<file path="config.mk">
export PLATFORM = asap7
export DESIGN_NAME = bcd2bin_seq_flat
export DESIGN_NICKNAME = d
export VERILOG_FILES = /design/src/rtl/bcd2bin_seq_if.sv /design/src/rtl/bcd2bin_seq.sv /design/src/flat_wrapper.sv
export SDC_FILE = /design/constraint.sdc
export NUM_CORES = 1
export LEC_CHECK = 0
export BUFFER_PORTS_ARGS = -buffer_cell BUFx2_ASAP7_75t_R
export CAP_MARGIN = 20
export CORE_MARGIN = 0.5
export CORE_UTILIZATION = 30
export CORNER = WC
export CTS_CLUSTER_DIAMETER = 8
export CTS_CLUSTER_SIZE = 14
export DETAILED_ROUTE_END_ITERATION = 6
export GPL_TIMING_DRIVEN = 0
export PLACE_DENSITY = 0.54
export SLEW_MARGIN = 20
export SYNTH_ARGS = -nofsm -noshare
export SYNTH_HDL_FRONTEND = slang
export SYNTH_SLANG_ARGS = --single-unit
</file>
<file path="constraint.sdc">
# times in ps, capacitances in fF
create_clock -name clk -period 400 [get_ports clk]
set_clock_uncertainty 5 [all_clocks]
set_input_delay 40 -clock clk [delete_from_list [all_inputs] [get_ports clk]]
set_output_delay 40 -clock clk [all_outputs]
set_load 2 [all_outputs]
</file>
<file path="src/rtl/bcd2bin_seq_if.sv">
// Handshake bundle for bcd2bin_seq: digit vector in (valid/ready) and binary result out (valid/ready).
// The converter takes the slave side; the producer/consumer takes the master side.
interface bcd2bin_seq_if #(
    parameter int DIGITS = 4,
    parameter int BIN_W  = 14
) ();
    logic                  in_valid;
    logic                  in_ready;
    logic [4*DIGITS-1:0]   bcd_in;
    logic                  out_valid;
    logic                  out_ready;
    logic [BIN_W-1:0]      bin_out;
    logic                  err;

    modport slave (
        input  in_valid, bcd_in, out_ready,
        output in_ready, out_valid, bin_out, err
    );

    modport master (
        output in_valid, bcd_in, out_ready,
        input  in_ready, out_valid, bin_out, err
    );
endinterface

</file>
<file path="src/rtl/bcd2bin_seq.sv">
// Iterative BCD-to-binary converter (reverse double dabble, one bit per clock).
// Optional macro BCD2BIN_CHECK_EN: flag digits >9, then report err=1 with bin_out forced to 0.
module bcd2bin_seq #(
    parameter int DIGITS = 4,
    parameter int BIN_W  = 14
) (
    input  logic          clk,
    input  logic          rst_n,
    bcd2bin_seq_if.slave  bus
);
    localparam int SH_W  = 4*DIGITS + BIN_W;
    localparam int CNT_W = $clog2(BIN_W + 1);

    localparam logic [1:0] S_IDLE  = 2'd0;
    localparam logic [1:0] S_SHIFT = 2'd1;
    localparam logic [1:0] S_DONE  = 2'd2;

    // One iteration: shift right, then pull every digit field >=8 back by 3 (no inter-digit borrow).
    function automatic logic [SH_W-1:0] dabble_step(input logic [SH_W-1:0] sh);
        logic [SH_W-1:0] t;
        t = sh >> 1;
        for (int k = 0; k < DIGITS; k++) begin
            t[BIN_W+4*k +: 4] = (t[BIN_W+4*k +: 4] >= 4'd8) ? (t[BIN_W+4*k +: 4] - 4'd3)
                                                            : t[BIN_W+4*k +: 4];
        end
        return t;
    endfunction

    logic [1:0]         r_state;
    logic [1:0]         w_state_nxt;
    logic [SH_W-1:0]    r_shreg;
    logic [SH_W-1:0]    w_shreg_nxt;
    logic [CNT_W-1:0]   r_cnt;
    logic [CNT_W-1:0]   w_cnt_nxt;
    logic               r_in_ready;
    logic               r_out_valid;
    logic [BIN_W-1:0]   r_bin_out;
    logic [BIN_W-1:0]   w_result;
    logic               w_accept;
    logic               w_finish;

    assign w_accept = r_in_ready & bus.in_valid;
    assign w_finish = (r_state == S_SHIFT) && (w_state_nxt == S_DONE);

    // Next-state, shifter and counter update.
    always_comb begin
        w_state_nxt = r_state;
        w_shreg_nxt = r_shreg;
        w_cnt_nxt   = r_cnt;
        case (r_state)
            S_IDLE: begin
                if (w_accept) begin
                    w_state_nxt = S_SHIFT;
                    w_shreg_nxt = {bus.bcd_in, {BIN_W{1'b0}}};
                    w_cnt_nxt   = {CNT_W{1'b0}};
                end else begin
                    w_state_nxt = S_IDLE;
                end
            end
            S_SHIFT: begin
                w_shreg_nxt = dabble_step(r_shreg);
                w_cnt_nxt   = r_cnt + {{(CNT_W-1){1'b0}}, 1'b1};
                if (r_cnt == CNT_W'(BIN_W - 1)) begin
                    w_state_nxt = S_DONE;
                end else begin
                    w_state_nxt = S_SHIFT;
                end
            end
            S_DONE: begin
                if (bus.out_ready) begin
                    w_state_nxt = S_IDLE;
                end else begin
                    w_state_nxt = S_DONE;
                end
            end
            default: begin
                w_state_nxt = S_IDLE;
            end
        endcase
    end

`ifdef BCD2BIN_CHECK_EN
    logic r_flag;
    logic r_err;

    function automatic logic has_bad_digit(input logic [4*DIGITS-1:0] v);
        logic bad;
        bad = 1'b0;
        for (int k = 0; k < DIGITS; k++) begin
            bad = bad | (v[4*k +: 4] > 4'd9);
        end
        return bad;
    endfunction

    assign w_result = r_flag ? {BIN_W{1'b0}} : w_shreg_nxt[BIN_W-1:0];
    assign bus.err  = r_err;

    // Invalid-digit flag captured at acceptance and exposed alongside the result.
    always_ff @(posedge clk) begin
        if (!rst_n) begin
            r_flag <= 1'b0;
            r_err  <= 1'b0;
        end else begin
            r_flag <= w_accept ? has_bad_digit(bus.bcd_in) : r_flag;
            r_err  <= w_finish ? r_flag : r_err;
        end
    end
`else
    assign w_result = w_shreg_nxt[BIN_W-1:0];
    assign bus.err  = 1'b0;
`endif

    // Main state and registered handshake outputs; the result register only loads on completion.
    always_ff @(posedge clk) begin
        if (!rst_n) begin
            r_state     <= S_IDLE;
            r_shreg     <= {SH_W{1'b0}};
            r_cnt       <= {CNT_W{1'b0}};
            r_in_ready  <= 1'b0;
            r_out_valid <= 1'b0;
            r_bin_out   <= {BIN_W{1'b0}};
        end else begin
            r_state     <= w_state_nxt;
            r_shreg     <= w_shreg_nxt;
            r_cnt       <= w_cnt_nxt;
            r_in_ready  <= (w_state_nxt == S_IDLE);
            r_out_valid <= (w_state_nxt == S_DONE);
            r_bin_out   <= w_finish ? w_result : r_bin_out;
        end
    end

    assign bus.in_ready  = r_in_ready;
    assign bus.out_valid = r_out_valid;
    assign bus.bin_out   = r_bin_out;
endmodule

</file>
<file path="src/flat_wrapper.sv">
// flat-port wrapper written by rule: the top's interface ports become plain ports
module bcd2bin_seq_flat 
#(
    parameter int DIGITS = 4,
    parameter int BIN_W  = 14
)
  (clk, rst_n, bus_in_valid, bus_bcd_in, bus_out_ready, bus_in_ready, bus_out_valid, bus_bin_out, bus_err);
  bcd2bin_seq_if #(.DIGITS(DIGITS), .BIN_W(BIN_W)) bus_i ();
  input  logic clk;
  input  logic rst_n;
  input wire logic [$bits(bus_i.in_valid)-1:0] bus_in_valid;
  input wire logic [$bits(bus_i.bcd_in)-1:0] bus_bcd_in;
  input wire logic [$bits(bus_i.out_ready)-1:0] bus_out_ready;
  output wire logic [$bits(bus_i.in_ready)-1:0] bus_in_ready;
  output wire logic [$bits(bus_i.out_valid)-1:0] bus_out_valid;
  output wire logic [$bits(bus_i.bin_out)-1:0] bus_bin_out;
  output wire logic [$bits(bus_i.err)-1:0] bus_err;
  assign bus_i.in_valid = bus_in_valid;
  assign bus_i.bcd_in = bus_bcd_in;
  assign bus_i.out_ready = bus_out_ready;
  assign bus_in_ready = bus_i.in_ready;
  assign bus_out_valid = bus_i.out_valid;
  assign bus_bin_out = bus_i.bin_out;
  assign bus_err = bus_i.err;
  bcd2bin_seq #(.DIGITS(DIGITS), .BIN_W(BIN_W)) u_core (.clk(clk), .rst_n(rst_n), .bus(bus_i));
endmodule
</file>
### Word-level counts from Yosys, hierarchy flattened

Index checks and enable logic that the tools add are counted.

| storage, ports and cells | value |
|---|---|
| flip-flop bits (word level) | 52 |
| bits in latches | 0 |
| RAM bits | 0 |
| bits in read-only memories | 0 |
| output and inout bits | 17 |
| word-level logic and storage cells | 39 |
| memories kept | 0 |

| cells by class | value |
|---|---|
| add/sub/neg operators | 5 |
| $mul | 0 |
| div/mod/pow operators | 0 |
| $lt $le $gt $ge | 4 |
| equality and inequality tests | 5 |
| shifts and indexed selects | 0 |
| mux-type cells | 12 |
| bitwise logic cells | 1 |
| reduce and logical (&&, ||, !) cells | 5 |

Operator list:

| kind | number |
|---|---|
| $pmux 30 s2 | 1 |
| $mux 30 | 1 |
| $mux 4 | 5 |
| $ge 4x4->1 const B | 3 |
| $sub 4x2->4 const B | 3 |
| $pmux 4 s2 | 1 |
| $pmux 2 s3 | 1 |
| $add 4x1->4 const B | 1 |
| $eq 2x2->1 const B | 2 |
| $eq 4x4->1 const B | 1 |
| $ge 3x4->1 const B | 1 |
| $logic_not 2->1 | 2 |
| $mux 2 | 2 |
| $sub 3x2->4 const B | 1 |
| $eq 2x1->1 const B | 1 |
| $ne 2x1->1 const B | 1 |
| $reduce_and 2->1 | 1 |
| $reduce_bool 2->1 | 1 |
| $and 1x1->1 | 1 |
| $logic_and 1x1->1 | 1 |
| $mux 1 | 1 |

### Logic depth before layout (Yosys ltp)

Gate-level depths: netlist of run 1.

| depth | value |
|---|---|
| word-level depth | 5 |
| gate-level depth with buffers | 8 |
| mapped depth without buffers | 4 |

### Least setup slack after synthesis of run 1

Ideal clock, no wire load.

| timing | value |
|---|---|
| path kind | register -> register |
| from | register u_core.r_cnt[1] |
| to | register u_core.r_bin_out[10] (netlist: u_core.bus.bin_out[10]) |
| library setup time | 26.9 ps |
| data arrival time | 357.0 ps |
| path slack | 11.2 ps |
| cell stages (with the launch flop) | 8 |
| buffers on the path | 3 |
| cells stage by stage | DFFHQNx1 > INVx2 > OR5x1 > BUFx6f > NOR2x1 > BUFx3 > OA211x2 > BUFx6f |

| between the ends | value |
|---|---|
| word-level cells in the longest chain between the ends | 5 |

Ends and longest elaborated chain:

| item | line | source |
|---|---|---|
| start, declared | bcd2bin_seq.sv:33 | `logic [CNT_W-1:0] r_cnt;` |
| start signal, assigned | bcd2bin_seq.sv:118 | `r_cnt <= {CNT_W{1'b0}};` |
| start signal, assigned | bcd2bin_seq.sv:125 | `r_cnt <= w_cnt_nxt;` |
| $eq 4x4->1 | bcd2bin_seq.sv:63 | `if (r_cnt == CNT_W'(BIN_W - 1)) begin` |
| $mux 2 | bcd2bin_seq.sv:63 |  |
| $pmux 2 s3 | bcd2bin_seq.sv:50 | `case (r_state)` |
| $eq 2x2->1 | bcd2bin_seq.sv:43 | `assign w_finish = (r_state == S_SHIFT) && (w_state_nxt == S_DONE);` |
| $logic_and 1x1->1 | bcd2bin_seq.sv:43 |  |
| end signal, assigned | bcd2bin_seq.sv:121 | `r_bin_out <= {BIN_W{1'b0}};` |
| end signal, assigned | bcd2bin_seq.sv:128 | `r_bin_out <= w_finish ? w_result : r_bin_out;` |
| end, declared | bcd2bin_seq.sv:37 | `logic [BIN_W-1:0] r_bin_out;` |

Every way passes these cells.
A chain may end at the register's enable or synchronous reset.

### Worst setup path after layout of run 1

| timing | value |
|---|---|
| from | register u_core.r_state[0] |
| to | register u_core.r_shreg[1] |

| between the ends | value |
|---|---|
| word-level cells in the longest chain between the ends | 2 |
| elaborated cells between the ends (all ways) | 3 |
| classes of those cells | eq/ne (1); mux (1); reduce/logical (1) |

Ends and longest elaborated chain:

| item | line | source |
|---|---|---|
| start, declared | bcd2bin_seq.sv:29 | `logic [1:0] r_state;` |
| start signal, assigned | bcd2bin_seq.sv:123 | `r_state <= w_state_nxt;` |
| $eq 2x1->1 / $logic_not 2->1 (equally long branches) | bcd2bin_seq.sv:50 |  |
| $pmux 30 s2 * | bcd2bin_seq.sv:50 |  |
| end signal, assigned | bcd2bin_seq.sv:117 | `r_shreg <= {SH_W{1'b0}};` |
| end signal, assigned | bcd2bin_seq.sv:124 | `r_shreg <= w_shreg_nxt;` |
| end, declared | bcd2bin_seq.sv:31 | `logic [SH_W-1:0] r_shreg;` |

Mark *: on every way between the ends. The rest lies on a longest branch, timed or not.

==> impl_metrics.env, run 1 <==
export IMPL_io_pins=37
export IMPL_period_share_pct=97.1
export IMPL_syn_area_per_cell_um2=0.127
export IMPL_gp_congestion=0.541
export IMPL_ys_ff_latch=50
export IMPL_fin_ws_ps=11.5
export IMPL_die_x_um=12.5
export IMPL_ys_top_cells_by_count="DFFHQNx1 (50), INVx1 (40), BUFx2 (31), OA21x2 (31)"
export IMPL_tns_ps=0
export IMPL_max_freq_mhz=2570
export IMPL_die_h_um=12.5
export IMPL_remaining_drc_errors=0
export IMPL_routed_wl_um=776
export IMPL_p_leak_nw=696
export IMPL_final_nets=387
export IMPL_pre_cts_ws_ps=-20.2
export IMPL_drive_gt1_share_pct=47.3
export IMPL_start_kind="flip-flop"
export IMPL_synth_ff_type="DFFHQNx1"
export IMPL_fill_cells=677
export IMPL_die_area_um2=155
export IMPL_ys_types=31
export IMPL_syn_instance_count=311
export IMPL_area_growth_pct=19.1
export IMPL_layoutNonFillerInstCount=452
export IMPL_yosysSeqAreaShare_pct=37.0
export IMPL_diodes=0
export IMPL_hold_viol=0
export IMPL_ant_nets=0
export IMPL_grt_pass1_wl_mm=1.27
export IMPL_rsz0062_at_grt="true"
export IMPL_cts_sinks=50
export IMPL_start_util_pct=30.5
export IMPL_finalSetupViolations=0
export IMPL_drv_cap=0
export IMPL_drt_pass1_iter_count=2
export IMPL_core_um2=129
export IMPL_yosys_area_top_type="DFFHQNx1"
export IMPL_yosysTopAreaCellShare_pct=37.0
export IMPL_grt_max_degree=16
export IMPL_endpoint_kind="flip-flop"
export IMPL_crit_required_ps=462
export IMPL_max_slew_worst_pin_slew_ps=90.9
export IMPL_gr_total_overflow=0
export IMPL_fin_util_pct=36.3
export IMPL_clock_root_buffer="BUFx4"
export IMPL_cpMostUsedCell="OA21x2"
export IMPL_cts_buffers=5
export IMPL_ir_worst_vdd_mv=1.71
export IMPL_grt_pass1_vias=2674
export IMPL_cts_tree="done"
export IMPL_port_buffers=35
export IMPL_wire_per_inst_um=1.72
export IMPL_grt_usage_pct=6.53
export IMPL_netlist_area_um2=39.4
export IMPL_synth_most_common_cell="DFFHQNx1"
export IMPL_timing_final_crit_period_ps=388
export IMPL_num_rows=42
export IMPL_slew_violations=0
export IMPL_path_max_fanout=10
export IMPL_yosys_warnings=1
export IMPL_max_stage_delay_ps=93
export IMPL_synth_area_leaders="DFFHQNx1 (37%), OA21x2 (8.0%), OA211x2 (6.5%), BUFx2 (5.7%), OR3x1 (4.9%)"
export IMPL_cp_slowest_cell="DFFHQNx1"
export IMPL_drt_iter0_markers=93
export IMPL_insertion_delay_ps=86
export IMPL_hold_slack_ps=7.57
export IMPL_cp_arrival_ps=450
export IMPL_placed_cells=430
export IMPL_timing_slew_headroom_pct=71.6
export IMPL_num_vias=2838
export IMPL_crit_type="reg2reg"
export IMPL_hold_path_class="in2reg"
export IMPL_clk_pin_slew_ps=44
export IMPL_p_per_area_nw_per_um2=5230
export IMPL_h_tree_depth=2
export IMPL_ys_async_sr_fraction_pct=0
export IMPL_hpwl_um=548
export IMPL_synth_nets=331
export IMPL_status="finished, final reports clean"
export IMPL_crit_chain="BUFx6f > OA21x2 > BUFx2 > BUFx2 > OA21x2 > OA21x2"
export IMPL_cts_path_max_buffers=2
export IMPL_vias_per_cell=6.28
## critical path: cells and delay by family (launching register included)
kind / cells / cell delay (ps)
buffers and inverters: 3 / 161
DFF: 1 / 93
AOI/OAI and AO/OA: 3 / 105
## cells by family (layout without fill, tap and decap cells)
family	Yosys count	count (layout)	share of synthesized area (%)
other	1	1	0.111
flip-flops	50	50	37.0
buffers and inverters	96	153	17.7
AO/OA/AOI/OAI	98	98	29.1
XOR/XNOR	3	3	1.22
AND/OR/NAND/NOR	63	63	14.9
## layout by cell type (no fill, tap or decap), types with 3 or more instances in the layout
cell type / n
AND3x1: 17
AND4x1: 4
AO21x1: 10
AO221x1: 3
AO32x1: 7
AOI21x1: 3
AOI221x1: 8
BUFx2: 81
BUFx3: 3
BUFx4: 5
BUFx6f: 16
DFFHQNx1: 50
INVx1: 39
INVx2: 3
NAND2x1: 5
NOR2x1: 4
OA211x2: 22
OA21x2: 31
OAI21x1: 14
OR3x1: 22
OR4x1: 4
## state kept, by name, summed over array words and instances (netlist names)
signal / flops
u_core.r_shreg: 29
u_core.bus.bin_out: 14
u_core.r_cnt: 4
u_core.bus.in_ready: 1
u_core.bus.out_valid: 1
u_core.r_state: 1
## worst paths after layout
| check | endpoint | slack, ps | from | cells after the start |
|---|---|---|---|---|
| setup / recovery | u_core.r_shreg[1] | 12 | u_core.r_state[0] | 6 |
| setup reg to reg | u_core.r_shreg[1] | 12 | u_core.r_state[0] | 6 |
| hold reg to reg | u_core.r_shreg[27] | 86 | u_core.r_shreg[27] | 1 |
| hold / removal | u_core.r_shreg[29] | 8 | bus_bcd_in[15] | 4 |
## layout make-up
| cell class | count | area [µm²] | share of cell area, % |
|---|---|---|---|
| buffer | 53 | 5.35 | 11.4 |
| timing repair buffer | 49 | 3.57 | 7.61 |
| sequential | 50 | 14.6 | 31.1 |
| inverter | 43 | 1.95 | 4.16 |
| clock inverter | 1 | 0.0729 | 0.155 |
| multi-input combinational | 164 | 17.9 | 38.1 |
| clock buffer | 7 | 1.02 | 2.18 |
| tap | 84 | 2.45 | 5.22 |
| tie | 1 | 0.0437 | 0.0932 |
## repair_timing
item,CTS,global route
setup buffers,5,3
hold endpoints to repair,5,0
resized for setup,7,4
hold buffers,6,0
endpoints found under the setup margin,12,25
## where the power goes
group          switching, W  internal [W]  leakage [nW]   total, W
Combinational     0.0000203     0.0000200           547  0.0000408
Sequential       0.00000387      0.000122           129   0.000126
Clock             0.0000387     0.0000401          20.2  0.0000788
## stage by stage
step / area [µm²] / total power [W]
3_3_place_gp: 44.4 / 0.000170
4_1_cts: 46.5 / 0.000247
6_report: 46.9 / 0.000245
2_1_floorplan: 39.4 / 0.000162
5_1_grt: 46.9 / 0.000253
3_5_place_dp: 44.4 / 0.000170
## metal layers
layer	vias to the layer above	global-route usage, %	routed length (µm)
M6	0	0	0
M2	1526	16.2	349
M3	135	12.4	351
M5	0	1.21	10
M7	-	0	0
M1	1162	-	-
M4	15	2.05	64
Power figures use the tool's default switching activity.
==> run 2, diff against run 1 <==
--- a/config.mk
+++ b/config.mk
@@ -7,6 +7,7 @@
 export LEC_CHECK = 0
 export BUFFER_PORTS_ARGS = -buffer_cell BUFx2_ASAP7_75t_R
 export CAP_MARGIN = 20
+export CORE_ASPECT_RATIO = 1.5
 export CORE_MARGIN = 0.5
 export CORE_UTILIZATION = 30
 export CORNER = WC
==> run 2 against run 1 <==
- clock power decreased by 6.3%
- largest cell class unchanged
- worst setup slack lost 0.87 ps
- worst hold slack got worse by 2.0 ps
- via count grew 0.49%
- sequential share of layout area shrank 0.30 points
- sequential cell count is the same
==> impl_metrics.env, run 2 (synthesis gave the netlist of run 1 again) <==
export IMPL_grt_usage_pct=6.35
export IMPL_final_nets=388
export IMPL_drt_iter0_markers=31
export IMPL_largest_register_ffs=29
export IMPL_ir_worst_vdd_mv=1.45
export IMPL_clk_pin_slew_ps=45
export IMPL_placed_cells=448
export IMPL_cts_path_max_buffers=2
export IMPL_cp_arrival_ps=451
export IMPL_hold_slack_ps=5.58
export IMPL_wl_m3_um=422
export IMPL_cts_tree="done"
export IMPL_cts_buffers=5
export IMPL_start_kind="flip-flop"
export IMPL_timing_slew_headroom_pct=72.1
export IMPL_p_per_area_nw_per_um2=5080
export IMPL_remaining_drc_errors=0
export IMPL_drt_pass1_iter_count=4
export IMPL_max_freq_mhz=2570
export IMPL_core_um2=128
export IMPL_rsz0062_at_grt="false"
export IMPL_mostFrequentLayoutCells="BUFx2 (80), DFFHQNx1 (50), INVx1 (39)"
export IMPL_die_x_um=10.4
export IMPL_layoutNonFillerInstCount=471
export IMPL_routed_wl_um=788
export IMPL_dr_wl_m4_um=41
export IMPL_wire_per_inst_um=1.67
export IMPL_drive_gt1_share_pct=47.4
export IMPL_multi_input_area_um2=17.9
export IMPL_grt_pass1_vias=2665
export IMPL_area_growth_pct=20.2
export IMPL_h_tree_depth=2
export IMPL_port_buffers=35
export IMPL_p_leak_nw=693
export IMPL_crit_required_ps=461
export IMPL_tns_ps=0
export IMPL_num_rows=51
export IMPL_fill_cells=640
export IMPL_crit_type="reg2reg"
export IMPL_hold_viol=0
export IMPL_finalSetupViolations=0
export IMPL_io_pins=37
export IMPL_path_max_fanout=10
export IMPL_insertion_delay_ps=86
export IMPL_regMostFlops="u_core.r_shreg"
export IMPL_register_area_um2=14.6
export IMPL_hold_path_class="in2reg"
export IMPL_max_slew_worst_pin_slew_ps=89.2
export IMPL_gp_congestion=0.538
export IMPL_m2Wirelength_um=309
export IMPL_period_share_pct=97.3
export IMPL_clock_root_buffer="BUFx4"
export IMPL_grt_max_degree=16
export IMPL_slew_violations=0
export IMPL_ant_nets=0
export IMPL_vias_per_cell=6.06
export IMPL_die_area_um2=156
export IMPL_timing_final_crit_period_ps=389
export IMPL_pre_cts_ws_ps=-23.8
export IMPL_status="finished, final reports clean"
export IMPL_grt_pass1_wl_mm=1.28
export IMPL_endpoint_kind="flip-flop"
export IMPL_drv_cap=0
export IMPL_die_h_um=15.0
export IMPL_final_common_cell="BUFx2"
export IMPL_fin_ws_ps=10.7
export IMPL_cts_sinks=50
export IMPL_diodes=0
export IMPL_gr_total_overflow=0
export IMPL_hpwl_um=573
export IMPL_start_util_pct=30.8
export IMPL_num_vias=2852
export IMPL_fin_util_pct=37.0
## run 2: per-stage QoR
stage / power, W / cell area (µm²)
after floorplan: 0.000162 / 39.4
after global placement: 0.000170 / 44.9
after detailed placement: 0.000170 / 44.9
after CTS: 0.000242 / 47.0
after global routing: 0.000248 / 47.4
final: 0.000241 / 47.4
## run 2: path summary, 6_finish.rpt
check	startpoint	end	slack, ps	cells after the start
hold / removal	bus_bcd_in[15]	u_core.r_shreg[29]	6	4
setup reg to reg	u_core.r_state[0]	u_core.r_shreg[2]	11	6
hold reg to reg	u_core.r_shreg[27]	u_core.r_shreg[27]	86	1
setup / recovery	u_core.r_state[0]	u_core.r_shreg[2]	11	6
## run 2: layout make-up
class,count,share of cell area (%)
multi-input cells,164,37.7
flip-flops and latches,50,30.8
plain buffers,53,11.2
repair buffers,50,7.73
well taps,102,6.28
inverters,43,4.12
clock buffers,7,1.94
clock inverters,1,0.154
tie cells,1,0.0923
## run 2: worst max-delay path, stage by stage (launching register included)
cell and delay (ps):
DFFHQNx1 94, BUFx6f 39, OA21x2 33, BUFx2 57, BUFx2 67, OA21x2 43
OA21x2 30
## run 2: metal layers
| metal | part of all wire (%) | track usage [%] | vias up |
|---|---|---|---|
| M7 | 0 | 0 | - |
| M4 | 5.2 | 1.46 | 21 |
| M6 | 0 | 0 | 0 |
| M1 | - | - | 1164 |
| M5 | 1.9 | 1.71 | 0 |
| M2 | 39 | 13.3 | 1561 |
| M3 | 54 | 14.1 | 106 |
## run 2: power breakdown
part,switching [W],internal (W),total (W)
Sequential,0.00000383,0.000122,0.000126
Combinational,0.0000204,0.0000203,0.0000413
Clock,0.0000388,0.0000350,0.0000738
Total,0.0000630,0.000177,0.000241
## run 2: repair_timing
| item | in CTS | in global routing |
|---|---|---|
| pin swaps | 0 | 1 |
| setup buffers | 5 | 4 |
| hold buffers | 6 | 0 |
| hold endpoints to repair | 5 | 0 |
| resized for setup | 8 | 2 |
| endpoints found under the setup margin | 12 | 12 |
==> run 3, diff against run 2 <==
--- a/config.mk
+++ b/config.mk
@@ -11,6 +11,7 @@
 export CORE_MARGIN = 0.5
 export CORE_UTILIZATION = 30
 export CORNER = WC
+export CTS_BUF_LIST = BUFx8_ASAP7_75t_R BUFx16f_ASAP7_75t_R
 export CTS_CLUSTER_DIAMETER = 8
 export CTS_CLUSTER_SIZE = 14
 export DETAILED_ROUTE_END_ITERATION = 6
==> run 3 against run 2 <==
- worst setup slack better by 2.2 ps
- critical path depth down 2
- clock-buffer cell count shrank 2
- total power is 0.65% higher
- critical endpoint is now bus_out_valid
- via count fell by 1.3%
- global-route usage about the same
- register-to-register slack better by 9 ps
==> impl_metrics.env, run 3 (synthesis gave the netlist of run 1 again) <==
export IMPL_core_um2=128
export IMPL_max_freq_mhz=2580
export IMPL_fin_util_pct=36.5
export IMPL_grt_pass1_vias=2633
export IMPL_clk_pin_slew_ps=28
export IMPL_hold_path_class="in2reg"
export IMPL_cp_slowest_cell="DFFHQNx1"
export IMPL_drt_iter0_markers=29
export IMPL_grt_max_degree=20
export IMPL_gp_congestion=0.538
export IMPL_area_growth_pct=18.4
export IMPL_final_nets=379
export IMPL_h_tree_depth=2
export IMPL_wl_m3_um=420
export IMPL_regMostFlops="u_core.r_shreg"
export IMPL_rsz0062_at_grt="false"
export IMPL_routed_wl_um=782
export IMPL_m2Wirelength_um=305
export IMPL_p_leak_nw=674
export IMPL_final_common_cell="BUFx2"
export IMPL_diodes=0
export IMPL_num_rows=51
export IMPL_gr_total_overflow=0
export IMPL_io_pins=37
export IMPL_dpl_instance_area_um2=44.9
export IMPL_crit_required_ps=355
export IMPL_mostFrequentLayoutCells="BUFx2 (73), DFFHQNx1 (50), INVx1 (39)"
export IMPL_ant_nets=0
export IMPL_num_vias=2815
export IMPL_crit_chain="BUFx4f > INVx2 > BUFx5 > BUFx2"
export IMPL_max_stage_delay_ps=89
export IMPL_drv_cap=0
export IMPL_slew_violations=0
export IMPL_design_area_um2=46.7
export IMPL_fin_ws_ps=12.9
export IMPL_insertion_delay_ps=71
export IMPL_port_buffers=35
export IMPL_finalSetupViolations=0
export IMPL_timing_slew_headroom_pct=72.1
export IMPL_die_area_um2=156
export IMPL_die_h_um=15.0
export IMPL_dr_wl_m4_um=40
export IMPL_p_per_area_nw_per_um2=5190
export IMPL_remaining_drc_errors=0
export IMPL_cts_sinks=50
export IMPL_vias_per_cell=6.09
export IMPL_max_slew_worst_pin_slew_ps=89.2
export IMPL_drive_gt1_share_pct=46.1
export IMPL_status="finished, final reports clean"
export IMPL_cts_tree="done"
export IMPL_cts_buffers=5
export IMPL_ir_worst_vdd_mv=1.67
export IMPL_period_share_pct=96.8
export IMPL_hpwl_um=573
export IMPL_die_x_um=10.4
export IMPL_path_max_fanout=19
export IMPL_cts_path_max_buffers=2
export IMPL_crit_type="reg2out"
export IMPL_grt_pass1_wl_mm=1.27
export IMPL_largest_register_ffs=29
export IMPL_clock_root_buffer="BUFx8"
export IMPL_hold_viol=0
export IMPL_grt_usage_pct=6.31
export IMPL_cp_arrival_ps=342
export IMPL_start_kind="flip-flop"
export IMPL_pre_cts_ws_ps=-23.8
export IMPL_start_util_pct=30.8
export IMPL_wire_per_inst_um=1.69
export IMPL_timing_final_crit_period_ps=387
export IMPL_endpoint_kind="primary output"
export IMPL_drt_pass1_iter_count=4
-- run 3: changes by cell type in the layout (fill, tap and decap cells not counted), moves of 2 or more --
cell / before / now
BUFx2: 80 / 73
INVx2: 3 / 6
BUFx4: 5 / 0
BUFx10: 2 / 0
BUFx6f: 15 / 13
BUFx8: 0 / 5
-- run 3: path summary, 6_finish.rpt --
kind | start | end | slack (ps) | cells after the start
min reg2reg | u_core.r_shreg[27] | u_core.r_shreg[27] | 86 | 1
max | u_core.bus.out_valid | bus_out_valid | 13 | 4
min | bus_bcd_in[11] | u_core.r_shreg[25] | 7 | 3
max reg2reg | u_core.r_state[0] | u_core.r_shreg[10] | 19 | 6
-- run 3: final cells by class --
class	count	area [µm²]
flip-flops and latches	50	14.6
multi-input cells	164	17.9
fillers	640	81.2
clock inverters	3	0.190
clock buffers	5	0.875
plain buffers	52	5.12
inverters	43	1.94
tie cells	1	0.0437
well taps	102	2.97
repair buffers	42	3.06
-- run 3: critical path, delay by kind of cell (launching register included) --
family	cells	cell delay [ps]
buf+inv	4	181
flops	1	89
-- run 3: per-stage QoR --
step / cells / TNS, ps / hold slack, ps / power (W)
finish: 462 / 0 / 7.04 / 0.000242
CTS: 460 / 0 / 7.02 / 0.000243
global route: 462 / 0 / 8.39 / 0.000250
detailed placement: 448 / -207 / 77.9 / 0.000170
floorplan: 311 / 0 / 48.8 / 0.000162
global placement: 448 / -226 / 77.9 / 0.000170
-- run 3: layer usage --
layer / GRT usage, % / vias to the layer above / share of wire (%)
M6: 0 / 0 / 0
M4: 1.54 / 22 / 5.1
M7: 0 / - / 0
M3: 13.9 / 102 / 54
M1: - / 1146 / -
M2: 13.2 / 1545 / 39
M5: 1.79 / 0 / 2.0
-- run 3: repair_timing --
| item | CTS | global route |
|---|---|---|
| hold endpoints to repair | 1 | 0 |
| setup buffers | 4 | 2 |
| pin swaps | 0 | 1 |
| hold buffers | 1 | 0 |
| resized for setup | 4 | 3 |
| endpoints found under the setup margin | 12 | 10 |
-- run 3: power breakdown --
part | total, W | internal [W] | switching, W
registers | 0.000127 | 0.000123 | 0.00000384
clock network | 0.0000752 | 0.0000353 | 0.0000399
logic | 0.0000405 | 0.0000198 | 0.0000202
